===== src/rtl/rot_pkg.sv =====
// Shared types and helpers for the rotate request stage.
package rot_pkg;

    localparam int DATA_W  = 64;
    localparam int SHAMT_W = 6;
    // Tag width lives here because the packed request struct needs a fixed width.
    localparam int TAG_W   = 4;

    typedef enum logic {ROT_RIGHT = 1'b0, ROT_LEFT = 1'b1} rot_dir_e;

    typedef enum logic [1:0] {FIFO_EMPTY, FIFO_ACTIVE, FIFO_FULL} fifo_state_e;

    typedef struct packed {
        logic [DATA_W-1:0]  data;
        logic [SHAMT_W-1:0] amt_eff;
        logic [TAG_W-1:0]   tag;
    } rot_req_t;

    // Rotate left by n equals rotate right by (DATA_W - n) mod DATA_W. DATA_W is
    // 2**SHAMT_W, so the modulo is simply truncation to SHAMT_W bits.
    function automatic logic [SHAMT_W-1:0] to_ror_amt(input logic [SHAMT_W-1:0] amt,
                                                     input rot_dir_e         dir);
        logic [SHAMT_W-1:0] neg_amt;
        neg_amt = SHAMT_W'(DATA_W) - amt;
        return (dir == ROT_LEFT) ? neg_amt : amt;
    endfunction

endpackage


===== src/rtl/rot_req_fifo.sv =====
// DEPTH-entry request FIFO; accepts a push while full when a pop happens the same cycle.
module rot_req_fifo
    import rot_pkg::*;
#(
    parameter int DEPTH = 2
) (
    input  logic     clk,
    input  logic     rst_n,
    input  logic     push,
    input  logic     pop,
    input  rot_req_t wr_req,
    output rot_req_t head,
    output logic     empty,
    output logic     full
);

    localparam int PTR_W = $clog2(DEPTH);
    localparam int CNT_W = PTR_W + 1;

    rot_req_t           mem [DEPTH];
    logic [PTR_W-1:0]   wr_ptr;
    logic [PTR_W-1:0]   rd_ptr;
    logic [CNT_W-1:0]   count;
    fifo_state_e        state;
    logic               do_push;
    logic               do_pop;

    assign do_pop  = pop && (state != FIFO_EMPTY);
    assign do_push = push && ((state != FIFO_FULL) || do_pop);

    assign empty = (state == FIFO_EMPTY);
    assign full  = (state == FIFO_FULL);
    assign head  = mem[rd_ptr];

    // Storage write; pointers wrap naturally because DEPTH is a power of two.
    // NOTE: the entry array is not reset -- occupancy is tracked by count/state, so stale data is never observed.
    always_ff @(posedge clk) begin
        if (rst_n && do_push) begin
            mem[wr_ptr] <= wr_req;
        end
    end

    // Pointers, occupancy count and the EMPTY/ACTIVE/FULL state.
    // NOTE: sequential state uses non-blocking assignments so every register samples pre-edge values.
    always_ff @(posedge clk) begin
        if (!rst_n) begin
            wr_ptr <= '0;
            rd_ptr <= '0;
            count  <= '0;
            state  <= FIFO_EMPTY;
        end else begin
            if (do_push) wr_ptr <= wr_ptr + 1'b1;
            if (do_pop)  rd_ptr <= rd_ptr + 1'b1;
            case ({do_push, do_pop})
                2'b10: begin
                    count <= count + 1'b1;
                    state <= (count == CNT_W'(DEPTH - 1)) ? FIFO_FULL : FIFO_ACTIVE;
                end
                2'b01: begin
                    count <= count - 1'b1;
                    state <= (count == CNT_W'(1)) ? FIFO_EMPTY : FIFO_ACTIVE;
                end
                default: ;
            endcase
        end
    end

endmodule


===== src/rtl/rot_issue_stage.sv =====
// Request-side stage in front of the 64-bit rotate-right shifter: buffers requests,
// converts rotate-left to rotate-right, feeds the shifter from the FIFO head and
// registers the result into a valid/ready response slot.
// Optional: define ROT_PERF_CNT_EN to add the cnt_ops / cnt_stall counters.
module rot_issue_stage
    import rot_pkg::*;
#(
    parameter int DEPTH = 2
) (
    input  logic               clk,
    input  logic               rst_n,
    input  logic               req_valid,
    output logic               req_ready,
    input  logic [DATA_W-1:0]  req_data,
    input  logic [SHAMT_W-1:0] req_amt,
    input  logic               req_dir,
    input  logic [TAG_W-1:0]   req_tag,
    output logic [DATA_W-1:0]  sh_in,
    output logic [SHAMT_W-1:0] sh_amt,
    input  logic [DATA_W-1:0]  sh_result,
    output logic               rsp_valid,
    input  logic               rsp_ready,
    output logic [DATA_W-1:0]  rsp_data,
    output logic [TAG_W-1:0]   rsp_tag
`ifdef ROT_PERF_CNT_EN
    ,
    output logic [31:0]        cnt_ops,
    output logic [31:0]        cnt_stall
`endif
);

    rot_req_t wr_req;
    rot_req_t head;
    logic     empty;
    logic     full;
    logic     push;
    logic     pop;

    // Capture whenever there is a head entry and the response slot is free or draining.
    assign pop       = !empty && (!rsp_valid || rsp_ready);
    assign req_ready = rst_n && (!full || pop);
    assign push      = req_valid && req_ready;

    // Only the effective rotate-right amount is stored; direction is dropped here.
    assign wr_req = '{data:    req_data,
                      amt_eff: to_ror_amt(req_amt, rot_dir_e'(req_dir)),
                      tag:     req_tag};

    rot_req_fifo #(
        .DEPTH (DEPTH)
    ) u_fifo (
        .clk    (clk),
        .rst_n  (rst_n),
        .push   (push),
        .pop    (pop),
        .wr_req (wr_req),
        .head   (head),
        .empty  (empty),
        .full   (full)
    );

    assign sh_in  = head.data;
    assign sh_amt = head.amt_eff;

    // Response slot: capture the shifter output on pop, otherwise drain on rsp_ready.
    always_ff @(posedge clk) begin
        if (!rst_n) begin
            rsp_valid <= 1'b0;
            rsp_data  <= '0;
            rsp_tag   <= '0;
        end else if (pop) begin
            rsp_valid <= 1'b1;
            rsp_data  <= sh_result;
            rsp_tag   <= head.tag;
        end else if (rsp_ready) begin
            rsp_valid <= 1'b0;
        end
    end

`ifdef ROT_PERF_CNT_EN
    // Free-running 32-bit performance counters; wrap at 2**32.
    always_ff @(posedge clk) begin
        if (!rst_n) begin
            cnt_ops   <= '0;
            cnt_stall <= '0;
        end else begin
            if (rsp_valid && rsp_ready)  cnt_ops   <= cnt_ops + 32'd1;
            if (req_valid && !req_ready) cnt_stall <= cnt_stall + 32'd1;
        end
    end
`endif

endmodule


===== config.mk =====
export PLATFORM = ihp-sg13g2
export DESIGN_NAME = rot_issue_stage
export DESIGN_NICKNAME = d
export VERILOG_FILES = /design/src/rtl/rot_pkg.sv /design/src/rtl/rot_req_fifo.sv /design/src/rtl/rot_issue_stage.sv
export SDC_FILE = /design/constraint.sdc
export NUM_CORES = 1
export LEC_CHECK = 0
export BUFFER_PORTS_ARGS = -buffer_cell sg13g2_buf_2
export CORE_UTILIZATION = 36
export CTS_CLUSTER_DIAMETER = 60
export DETAILED_ROUTE_END_ITERATION = 8
export GPL_TIMING_DRIVEN = 0
export SYNTH_ARGS = -nofsm -noshare
export SYNTH_HDL_FRONTEND = slang
export SYNTH_SLANG_ARGS = --single-unit

===== constraint.sdc =====
create_clock -name clk -period 1.6 [get_ports clk]
set_input_delay 0.16 -clock clk [delete_from_list [all_inputs] [get_ports clk]]
set_output_delay 0.16 -clock clk [all_outputs]
set_load 0.02 [all_outputs]

==> summary.log, run 1 <==
INFO  run_status     run_status=completed
INFO  layout         instances_no_fill=1440
INFO  die            core_region_area=50500um^2
INFO  critical_path  worst-path-max-fanout=8
INFO  layout         layout-drive-gt1-share=0.274
INFO  sta            rsz0062_at_grt=false
INFO  layout         antennaDiodeCount=0
INFO  pwr            ir_worst_vdd=0.0368V
INFO  sta            layout_worst_path_cycle_share=0.927
INFO  die            tap-cell-count=0
INFO  routing        post_drt_wl_per_cell=27.5um
INFO  yosys          synth_area_leaders=sg13g2_dfrbpq_1, sg13g2_mux2_1, sg13g2_buf_1, sg13g2_o21ai_1, sg13g2_a21oi_1
INFO  sta            setup-violations-final=0
INFO  clocking       clock_sinks=224
INFO  global_route   antenna_violations_before_repair=0
INFO  global_route   global_route.overflow_total=0
INFO  clocking       root_buffer=sg13g2_buf_8
INFO  critical_path  crit_path_start_kind=flip-flop
INFO  die            std_cell_rows=59
INFO  layout         finalCoreUtilization=0.497
INFO  critical_path  worstSetupStartpoint=u_fifo.state[1]
INFO  yosys          synthesis.instances=824
INFO  sta            fin_worst_skew=5.44ps
INFO  sta            hold_viol=0
INFO  sta            clock.fmax=675MHz
INFO  placement      globalplace.congestion=0.546
INFO  yosys          synth.largest_area_cell=sg13g2_dfrbpq_1
INFO  routing        drc=0
INFO  critical_path  timing.critical_path.slowest_cell_delay=220ps
INFO  die            start_util=0.368
INFO  clocking       clock_tree.htree_level_count=3
INFO  critical_path  crit-reg2reg-launch=u_fifo.state[1]
INFO  sta            fin_crit=1480ps
INFO  clocking       holdBufCountCts=0
INFO  clocking       clk_latency=290ps
INFO  yosys          syn_area=18600um^2
INFO  global_route   grt_max_degree=9
INFO  die            die_area=68800um^2
INFO  yosys          post-synth-top-area-fraction=0.590
INFO  yosys          postSynth.topFlopCell=sg13g2_dfrbpq_1
INFO  layout         flow.area_growth_from_synthesis=35.0%
INFO  pwr            power.density=825nW/um^2
INFO  min_path       hold_class=in -> reg
INFO  die            die_width=262um
INFO  placement      detailedPlacementHpwl=31900um
INFO  critical_path  cp_cell_sequence=nor2b_2, a21oi_2, nand2_2, buf_4, buf_2, buf_8, buf_1, mux2_1
INFO  yosys          synth_cell_type_count=26
INFO  critical_path  r2r_slack=120ps
INFO  critical_path  setup.worst_path.class=reg -> reg
INFO  min_path       hold_path_startpoint=sh_result[20]
INFO  yosys          synth.cells.most_frequent=sg13g2_mux2_1, sg13g2_dfrbpq_1, sg13g2_buf_1
INFO  critical_path  timing.critical_path.slowest_stage_cell=sg13g2_buf_1
INFO  sta            slew_headroom=0.899
INFO  critical_path  critical_path_required_time=1770ps
INFO  yosys          ys_warn_count=1
INFO  routing        dr_total_vias=7166
INFO  sta            pins_over_their_fanout_limit=0
INFO  layout         nNetsFinal=1572
INFO  sta            timing_worst_slew_pin_value=253ps
INFO  routing        first_iter_violations=203
INFO  yosys          synth_seq_cells=224
INFO  sta            slew_violations=0
INFO  placement      placed_cells_incl_taps=1385
INFO  critical_path  crit_family=buffers and inverters
INFO  critical_path  critical_path.endpoint_type=flip-flop
INFO  global_route   globalRouteTotalUtil=0.0748
INFO  routing        finalWirelength=39600um
INFO  critical_path  critPathArrivalTime=1650ps
INFO  clocking       cts.clk_slew.worst_paths=30ps
INFO  clocking       cts_made_buffers=41
INFO  clocking       tritoncts_clock_tree=done
INFO  routing        via_per_inst=4.98
INFO  global_route   global_route_wire_length_before_repair=58900um
INFO  clocking       cts-root-to-sink-buffers=3
INFO  die            die_h=262um
INFO  job            cap_violations=0
INFO  yosys          syn-mean-instance-area=22.6um^2
INFO  critical_path  critPathBufInv=4
INFO  placement      io_buffers=282
INFO  global_route   vias_in_the_first_global_route=8163
INFO  routing        route.metal4.wl=118um
INFO  yosys          synth.yosys.seq_area_share=0.590
INFO  routing        wl_metal2=20300um
INFO  routing        ant_nets=0
INFO  die            number_of_top_level_pins=283
INFO  routing        drt_first_pass_iters=4
INFO  pwr            power_leakage=1770nW
INFO  yosys          yosys.cell_count.top_type=sg13g2_mux2_1
INFO  routing        wl_metal3=19200um
[cell families after synthesis]
group                     count (synthesis)  share of synthesized area
muxes                                   226                      0.221
DFF                                     224                      0.590
AOI/OAI and AO/OA                       134                     0.0657
buffers and inverters                   127                     0.0719
and+or+nand+nor                         103                     0.0438
xor gates and xnor gates                  9                    0.00703
other                                     1                   0.000390
[routing by layer]
metal	global-route usage	vias up	part of all wire
Metal5	0	-	0
Metal4	0	0	0.0030
Metal3	0.130	32	0.49
Metal2	0.172	3155	0.51
Metal1	-	3979	-
[through the flow]
stage	hold WS (ps)	setup WS, ps	total power, mW	setup TNS, ps	cell area (um^2)
after floorplan	266	468	13.4	0	20200
after global placement	294	94.7	15.1	0	22800
after detailed placement	294	-617	15.4	-45710	23200
after CTS	3.28	5.72	20.9	0	25100
after global routing	6.27	2.76	21.6	0	25100
final	35.9	118	20.7	0	25100
[power breakdown]
group          internal (mW)  switching, mW
clock                   3.44           1.73
sequential              9.60          0.514
combinational           2.71           2.69
[state kept, by name (all words and copies together), names as in the netlist, named ones only]
signal and flops:
u_fifo.mem 148, rsp_data 64, u_fifo.count 2, rsp_valid 1, u_fifo.wr_ptr 1, u_fifo.rd_ptr 1
u_fifo.state 2, rsp_tag 4
[path summary, 6_finish.rpt]
| check | depth (start not counted) | endpoint |
|---|---|---|
| worst min-delay path | 3 | rsp_data[20] |
| worst max-delay path | 8 | u_fifo.mem[1][38] |
| worst min register to register | 2 | rsp_data[31] |
| worst max register to register | 8 | u_fifo.mem[1][38] |
[worst reg2reg max path, stage delays in order, from the launching register on]
cell	delay [ps]
sg13g2_dfrbpq_1	190
sg13g2_nor2b_2	130
sg13g2_a21oi_2	100
sg13g2_nand2_2	60
sg13g2_buf_4	100
sg13g2_buf_2	210
sg13g2_buf_8	140
sg13g2_buf_1	220
sg13g2_mux2_1	210
[cells in the final DEF (no fill, tap or decap), types with 10 or more instances in the layout]
| master | netlist | routed |
|---|---|---|
| sg13g2_buf_2 | 12 | 311 |
| sg13g2_mux2_1 | 225 | 225 |
| sg13g2_tiehi | 1 | 224 |
| sg13g2_dfrbpq_1 | 224 | 223 |
| sg13g2_buf_1 | 98 | 128 |
| sg13g2_nand2_1 | 68 | 68 |
| sg13g2_o21ai_1 | 68 | 68 |
| sg13g2_a21oi_1 | 65 | 65 |
| sg13g2_buf_16 | 7 | 39 |
| sg13g2_buf_8 | 7 | 20 |
| sg13g2_nor2_1 | 13 | 13 |
| sg13g2_buf_4 | 2 | 10 |
[repair_timing]
action,in CTS,in global routing
pin swaps,1,0
resized for setup,31,9
setup endpoints to repair,181,88
hold endpoints to repair,0,0
gates cloned,0,0
setup buffers,2,0
[layout make-up]
type / count / area (um^2)
flip-flops and latches: 224 / 11000
clock inverters: 11 / 79.8
fillers: 2859 / 25400
repair buffers: 340 / 3100
multi-input cells: 472 / 6270
inverters: 1 / 5.44
clock buffers: 43 / 1710
plain buffers: 125 / 1330
tie cells: 224 / 1630
No activity file was read; power rests on OpenSTA's default activity.
==> inputs of run 2 (changes only) <==
RECOVER_POWER = 50   (was not set)
==> run 2 against run 1 <==
  * Non-clock buffer count stayed put
  * Power down 0.75%
  * Via count down 0.21%
==> summary.log, run 2 (same netlist as run 1, synthesis figures left out) <==
INFO  clocking       root_buffer=sg13g2_buf_8 [unchanged]
INFO  layout         layout-drive-gt1-share=0.208 [was 0.274]
INFO  routing        ant_nets=0 [unchanged]
INFO  run_status     run_status=completed [unchanged]
INFO  die            number_of_top_level_pins=283 [unchanged]
INFO  routing        dr_total_vias=7151 [was 7166]
INFO  clocking       clock_sinks=224 [unchanged]
INFO  layout         flow.area_growth_from_synthesis=33.7% [was 35.0%]
INFO  sta            clock.fmax=679MHz [was 675 MHz]
INFO  pwr            ir_worst_vdd=0.0362V [was 0.0368 V]
INFO  die            core_region_area=50500um^2 [unchanged]
INFO  layout         final_cell_mix=sg13g2_mux2_1, sg13g2_tiehi, sg13g2_buf_1, sg13g2_dfrbpq_1, sg13g2_buf_2 [was sg13g2_buf_2, sg13g2_mux2_1, sg13g2_tiehi]
INFO  sta            timing_worst_slew_pin_value=254ps [was 253 ps]
INFO  die            start_util=0.368 [unchanged]
INFO  sta            setup-violations-final=0 [unchanged]
INFO  min_path       hold_path_startpoint=sh_result[20] [unchanged]
INFO  pwr            power_leakage=1770nW [about the same]
INFO  global_route   global_route.overflow_total=0 [unchanged]
INFO  critical_path  critPathArrivalTime=1620ps [was 1650 ps]
INFO  die            die_width=262um [unchanged]
INFO  placement      detailedPlacementHpwl=31900um [unchanged]
INFO  global_route   global_route_wire_length_before_repair=58900um [unchanged]
INFO  sta            fin_crit=1470ps [was 1480 ps]
INFO  layout         largest_register_ffs=148 [unchanged]
INFO  critical_path  crit-reg2reg-launch=u_fifo.state[0] [was u_fifo.state[1]]
INFO  sta            fin_worst_skew=5.73ps [was 5.44 ps]
INFO  layout         layout.cells.most_common=sg13g2_mux2_1 [was sg13g2_buf_2]
INFO  placement      globalplace.congestion=0.546 [unchanged]
INFO  critical_path  r2r_slack=130ps [was 120 ps]
INFO  routing        finalWirelength=39500um [was 39600 um]
INFO  layout         final.fill_count=2908 [was 2859]
INFO  critical_path  rr_worst_depth=9 [was 8]
INFO  critical_path  critical_path_required_time=1740ps [was 1770 ps]
INFO  critical_path  critical_path.reg2reg.endpoint=rsp_tag[3] [was u_fifo.mem[1][38]]
INFO  layout         sequential_cell_area=11000um^2 [unchanged]
INFO  global_route   grt_max_degree=9 [unchanged]
INFO  sta            slew_headroom=0.899 [about the same]
INFO  sta            slew_violations=0 [unchanged]
INFO  clocking       clock_tree.htree_level_count=3 [unchanged]
INFO  critical_path  critical_path.endpoint_type=flip-flop [unchanged]
INFO  clocking       tritoncts_clock_tree=done [unchanged]
INFO  routing        first_iter_violations=174 [was 203]
INFO  routing        drt_first_pass_iters=4 [unchanged]
INFO  placement      io_buffers=282 [unchanged]
INFO  global_route   antenna_violations_before_repair=0 [unchanged]
INFO  die            die_area=68800um^2 [unchanged]
INFO  min_path       hold_path_depth=3 [unchanged]
INFO  sta            worst_slack=128ps [was 118 ps]
INFO  sta            layout_worst_path_cycle_share=0.920 [was 0.927]
INFO  layout         multiInputGateArea=6270um^2 [unchanged]
INFO  clocking       cts.clk_slew.worst_paths=30ps [about the same]
INFO  layout         max_flop_register=u_fifo.mem [unchanged]
INFO  clocking       holdBufCountCts=0 [unchanged]
INFO  routing        via_per_inst=4.97 [was 4.98]
INFO  routing        drc=0 [unchanged]
INFO  layout         largest_registers=u_fifo.mem x148, rsp_data x64, rsp_tag x4 [unchanged]
INFO  sta            fin_tns_setup=0ps [unchanged]
INFO  sta            pins_over_their_fanout_limit=0 [unchanged]
INFO  routing        post_drt_wl_per_cell=27.4um [was 27.5 um]
INFO  clocking       cts-root-to-sink-buffers=3 [unchanged]
INFO  critical_path  setup.worst_path.class=reg -> reg [unchanged]
INFO  layout         antennaDiodeCount=0 [unchanged]
INFO  layout         nNetsFinal=1572 [unchanged]
INFO  pwr            power.density=827nW/um^2 [was 825 nW/um^2]
INFO  clocking       cts_made_buffers=41 [unchanged]
INFO  critical_path  worst-path-max-fanout=8 [unchanged]
INFO  die            tap-cell-count=0 [unchanged]
INFO  min_path       hold_class=in -> reg [unchanged]
INFO  critical_path  crit_path_start_kind=flip-flop [unchanged]
INFO  global_route   vias_in_the_first_global_route=8163 [unchanged]
INFO  global_route   globalRouteTotalUtil=0.0748 [unchanged]
INFO  sta            hold_viol=0 [unchanged]
INFO  sta            hold_slack=37.2ps [was 35.9 ps]
INFO  placement      place_worst_setup_slack=-617ps [unchanged]
INFO  min_path       hold_end=rsp_data[20] [unchanged]
INFO  job            cap_violations=0 [unchanged]
INFO  die            die_h=262um [unchanged]
INFO  clocking       clk_latency=290ps [about the same]
INFO  die            std_cell_rows=59 [unchanged]
INFO  critical_path  worstSetupStartpoint=u_fifo.state[0] [was u_fifo.state[1]]
## run 2: repair_timing
action / 4_1_cts / 5_1_grt
endpoints found under the setup margin: 181 / 88
setup buffers: 2 / 0
resized for setup: 31 / 9
pin swaps: 1 / 0
## run 2: critical path: stages, from the launching register on
cell and delay, ps:
sg13g2_dfrbpq_1 190, sg13g2_nor2_1 70, sg13g2_buf_2 90, sg13g2_buf_1 180, sg13g2_buf_1 160, sg13g2_buf_2 160
sg13g2_buf_1 130, sg13g2_buf_2 150, sg13g2_nor3_1 100, sg13g2_nor3_1 100
## run 2: per-stage QoR
| step | utilization | std cells | total power [mW] | instance area, um^2 |
|---|---|---|---|---|
| global route | 0.492 | 1440 | 21.5 | 24800 |
| CTS | 0.496 | 1440 | 20.9 | 25100 |
| detailed placement | 0.459 | 1385 | 15.4 | 23200 |
| finish | 0.492 | 1440 | 20.5 | 24800 |
| floorplan | - | 1047 | 13.4 | 20200 |
| global placement | 0.451 | 1329 | 15.1 | 22800 |
## run 2: worst max-delay path by stage
stage / endpoint / slack [ps] / cells after the start
final: rsp_tag[3] / 130 / 9
after global placement: sh_in[6] / 90 / 5
after CTS: rsp_tag[3] / 6 / 9
after global routing: rsp_tag[3] / -3 / 9
after detailed placement: u_fifo.mem[0][31] / -620 / 9
after floorplan: u_fifo.mem[0][13] / 470 / 6
## run 2: per-layer routing
layer / global-route usage / wire (um) / up-vias
Metal4: 0 / 55 / 2
Metal5: 0 / 27 / -
Metal1: - / - / 3979
Metal3: 0.130 / 19100 / 22
Metal2: 0.172 / 20300 / 3148
## run 2: power by group
| group | internal (mW) | switching [mW] | total, mW |
|---|---|---|---|
| sequential | 9.60 | 0.503 | 10.1 |
| combinational | 2.57 | 2.69 | 5.26 |
| clock | 3.44 | 1.73 | 5.17 |
## run 2: final cells by class
class                      count  share of cell area
tie                          224              0.0654
sequential                   224               0.442
multi-input combinational    472               0.252
timing repair buffer         340               0.119
buffer                       125              0.0494
clock buffer                  43              0.0689
inverter                       1            0.000219
clock inverter                11             0.00321
==> inputs of run 3 (changes only) <==
clock period = 1.7 ns   (was 1.6 ns; I/O delays follow)
==> run 3 against run 2 <==
  * Flip-flop and latch count stayed put
  * Worst setup slack lost 2.2 ps
  * Critical path type is now reg -> out
  * Sequential share of layout area about the same
  * Routed wire length shrank 0.37%
  * Die area unchanged
  * Non-clock buffer count stayed put
  * Sequential power shrank 6%
  * Register-to-register slack hardly changed
  * Largest cell class unchanged
  * Largest power group unchanged
  * Power fell by 6.5%
  * Final area hardly changed
==> summary.log, run 3 (same netlist as run 1, synthesis figures left out) <==
INFO  clocking       cts_made_buffers=41 [unchanged]
INFO  die            number_of_top_level_pins=283 [unchanged]
INFO  layout         max_flop_register=u_fifo.mem [unchanged]
INFO  sta            rsz0062_at_grt=false
INFO  global_route   grt_max_degree=9 [unchanged]
INFO  critical_path  crit_end=sh_in[8] [was rsp_tag[3]]
INFO  critical_path  rr_worst_depth=8 [was 9]
INFO  pwr            power_leakage=1770nW [about the same]
INFO  routing        ant_nets=0 [unchanged]
INFO  sta            pins_over_their_fanout_limit=0 [unchanged]
INFO  critical_path  crit-reg2reg-launch=u_fifo.state[1] [was u_fifo.state[0]]
INFO  sta            slew_violations=0 [unchanged]
INFO  sta            hold_viol=0 [unchanged]
INFO  critical_path  critical_path.reg2reg.endpoint=u_fifo.mem[0][21] [was rsp_tag[3]]
INFO  global_route   grt.metal2_usage=0.172 [about the same]
INFO  routing        first_iter_violations=176 [was 174]
INFO  critical_path  crit_path_start_kind=flip-flop [unchanged]
INFO  run_status     run_status=completed [unchanged]
INFO  sta            fin_tns_setup=0ps [unchanged]
INFO  sta            hold_slack=45.4ps [was 37.2 ps]
INFO  layout         layout.cells.most_common=sg13g2_mux2_1 [unchanged]
INFO  placement      detailedPlacementHpwl=31900um [unchanged]
INFO  layout         largest_registers=u_fifo.mem x148, rsp_data x64, rsp_tag x4 [unchanged]
INFO  critical_path  r2r_slack=140ps [was 130 ps]
INFO  global_route   grt_util_metal3=0.130 [about the same]
INFO  die            core_region_area=50500um^2 [unchanged]
INFO  die            std_cell_rows=59 [unchanged]
INFO  global_route   global_route_wire_length_before_repair=58900um [about the same]
INFO  die            start_util=0.368 [unchanged]
INFO  sta            clock.fmax=635MHz
INFO  global_route   globalRouteTotalUtil=0.0746 [was 0.0748]
INFO  min_path       hold_class=in -> reg [unchanged]
INFO  layout         finalCoreUtilization=0.491 [was 0.492]
INFO  pwr            ir_worst_vdd=0.0338V [was 0.0362 V]
INFO  job            cap_violations=0 [unchanged]
INFO  critical_path  worst-path-max-fanout=8 [unchanged]
INFO  layout         post_route_standard_cell_area_excluding_fillers=24800um^2 [about the same]
INFO  global_route   antenna_violations_before_repair=0 [unchanged]
INFO  clocking       clock_sinks=224 [unchanged]
INFO  clocking       clock_tree.htree_level_count=3 [unchanged]
INFO  layout         instances_no_fill=1440 [unchanged]
INFO  layout         nNetsFinal=1572 [unchanged]
INFO  clocking       tritoncts_clock_tree=done [unchanged]
INFO  placement      postPlaceCellArea=23200um^2 [unchanged]
INFO  clocking       cts-root-to-sink-buffers=3 [unchanged]
INFO  critical_path  critical_path_required_time=1530ps [was 1740 ps]
INFO  routing        drc=0 [unchanged]
INFO  clocking       cts.clk_slew.worst_paths=30ps [about the same]
INFO  layout         final_cell_mix=sg13g2_mux2_1, sg13g2_buf_2, sg13g2_dfrbpq_1, sg13g2_tiehi, sg13g2_buf_1 [was sg13g2_mux2_1, sg13g2_tiehi, sg13g2_buf_1, sg13g2_dfrbpq_1, sg13g2_buf_2]
INFO  sta            fin_worst_skew=5.73ps [about the same]
INFO  die            tap-cell-count=0 [unchanged]
INFO  global_route   vias_in_the_first_global_route=8163 [unchanged]
INFO  die            die_width=262um [unchanged]
INFO  routing        finalWirelength=39300um [was 39500 um]
INFO  pwr            power.density=773nW/um^2 [was 827 nW/um^2]
INFO  sta            timing_worst_slew_pin_value=254ps [about the same]
INFO  routing        drt_first_pass_iters=4 [unchanged]
INFO  global_route   global_route.overflow_total=0 [unchanged]
INFO  die            die_area=68800um^2 [unchanged]
INFO  global_route   grt_busiest_layer=Metal2 [unchanged]
INFO  sta            slew_headroom=0.899 [about the same]
INFO  critical_path  critical_path.endpoint_type=primary output [was flip-flop]
INFO  sta            layout_worst_path_cycle_share=0.926
INFO  layout         flow.area_growth_from_synthesis=33.6% [was 33.7%]
INFO  routing        via_per_inst=4.96 [was 4.97]
INFO  sta            fin_crit=1570ps
INFO  layout         final.fill_count=2902 [was 2908]
INFO  placement      globalplace.congestion=0.546 [unchanged]
INFO  clocking       clk_latency=290ps [about the same]
INFO  clocking       root_buffer=sg13g2_buf_8 [unchanged]
INFO  layout         layout-drive-gt1-share=0.208 [unchanged]
INFO  global_route   metal4_usage=0 [unchanged]
INFO  critical_path  critPathArrivalTime=1400ps [was 1620 ps]
INFO  placement      io_buffers=282 [unchanged]
INFO  sta            setup-violations-final=0 [unchanged]
INFO  routing        dr_total_vias=7138 [was 7151]
INFO  placement      placed_cells_incl_taps=1385 [unchanged]
INFO  layout         antennaDiodeCount=0 [unchanged]
INFO  layout         largest_register_ffs=148 [unchanged]
INFO  routing        post_drt_wl_per_cell=27.3um [was 27.4 um]
INFO  die            die_h=262um [unchanged]
INFO  critical_path  setup.worst_path.class=reg -> out [was reg -> reg]
==> run 3: changes by cell type in the layout (fill, tap and decap cells not counted) <==
cell	change
sg13g2_buf_2	+3
sg13g2_buf_1	-2
sg13g2_buf_4	-1
sg13g2_buf_8	-1
sg13g2_dfrbpq_1	+1
sg13g2_dfrbpq_2	-1
sg13g2_dlygate4sd1_1	+1
==> run 3: final cells by class <==
type                            instances  area (um^2)  share of cell area
Sequential cell                       224        11000               0.442
Multi-Input combinational cell        472         6270               0.252
Timing Repair Buffer                  339         2930               0.118
Clock buffer                           43         1710              0.0689
Tie cell                              224         1630              0.0655
Buffer                                126         1240              0.0500
Clock inverter                         11         79.8             0.00321
Inverter                                1         5.44            0.000219
==> run 3: power breakdown <==
part / internal, mW / switching, mW
logic: 2.36 / 2.50
registers: 9.01 / 0.458
clock network: 3.24 / 1.63
total: 14.6 / 4.59
==> run 3: what timing repair did <==
item / CTS / global route
endpoints found under the setup margin: 167 / 86
setup buffers: 0 / 1
gates resized for setup: 24 / 13
hold buffers: 0 / 0
==> run 3: metal layers <==
| layer | up-vias | routed length, um |
|---|---|---|
| Metal5 | - | 0 |
| Metal4 | 0 | 155 |
| Metal3 | 22 | 19100 |
| Metal2 | 3138 | 20100 |
| Metal1 | 3978 | - |
==> run 3: stage by stage <==
step	worst slack, ps	power, mW
final	126	19.2
after global placement	185	14.3
after global routing	4.44	20.1
after detailed placement	-527	14.5
after CTS	0.687	19.5
after floorplan	568	12.6
==> run 3: how the worst min path moves through the flow <==
stage	start	endpoint	slack [ps]	depth (start not counted)
after floorplan	sh_result[0]	rsp_data[0]	280	2
after global placement	rsp_data[48]	rsp_data[48]	290	2
after detailed placement	rsp_data[20]	rsp_data[20]	290	2
after CTS	sh_result[20]	rsp_data[20]	10	3
after global routing	sh_result[30]	rsp_data[30]	20	3
final	sh_result[20]	rsp_data[20]	50	3
==> run 3: worst max-delay path, cell delays in order, from the launching register on <==
cell and delay (ps):
sg13g2_dfrbpq_1 180, sg13g2_buf_1 140, sg13g2_buf_8 130, sg13g2_buf_1 120
sg13g2_buf_4 160, sg13g2_mux2_1 180, sg13g2_buf_1 100, sg13g2_buf_2 110
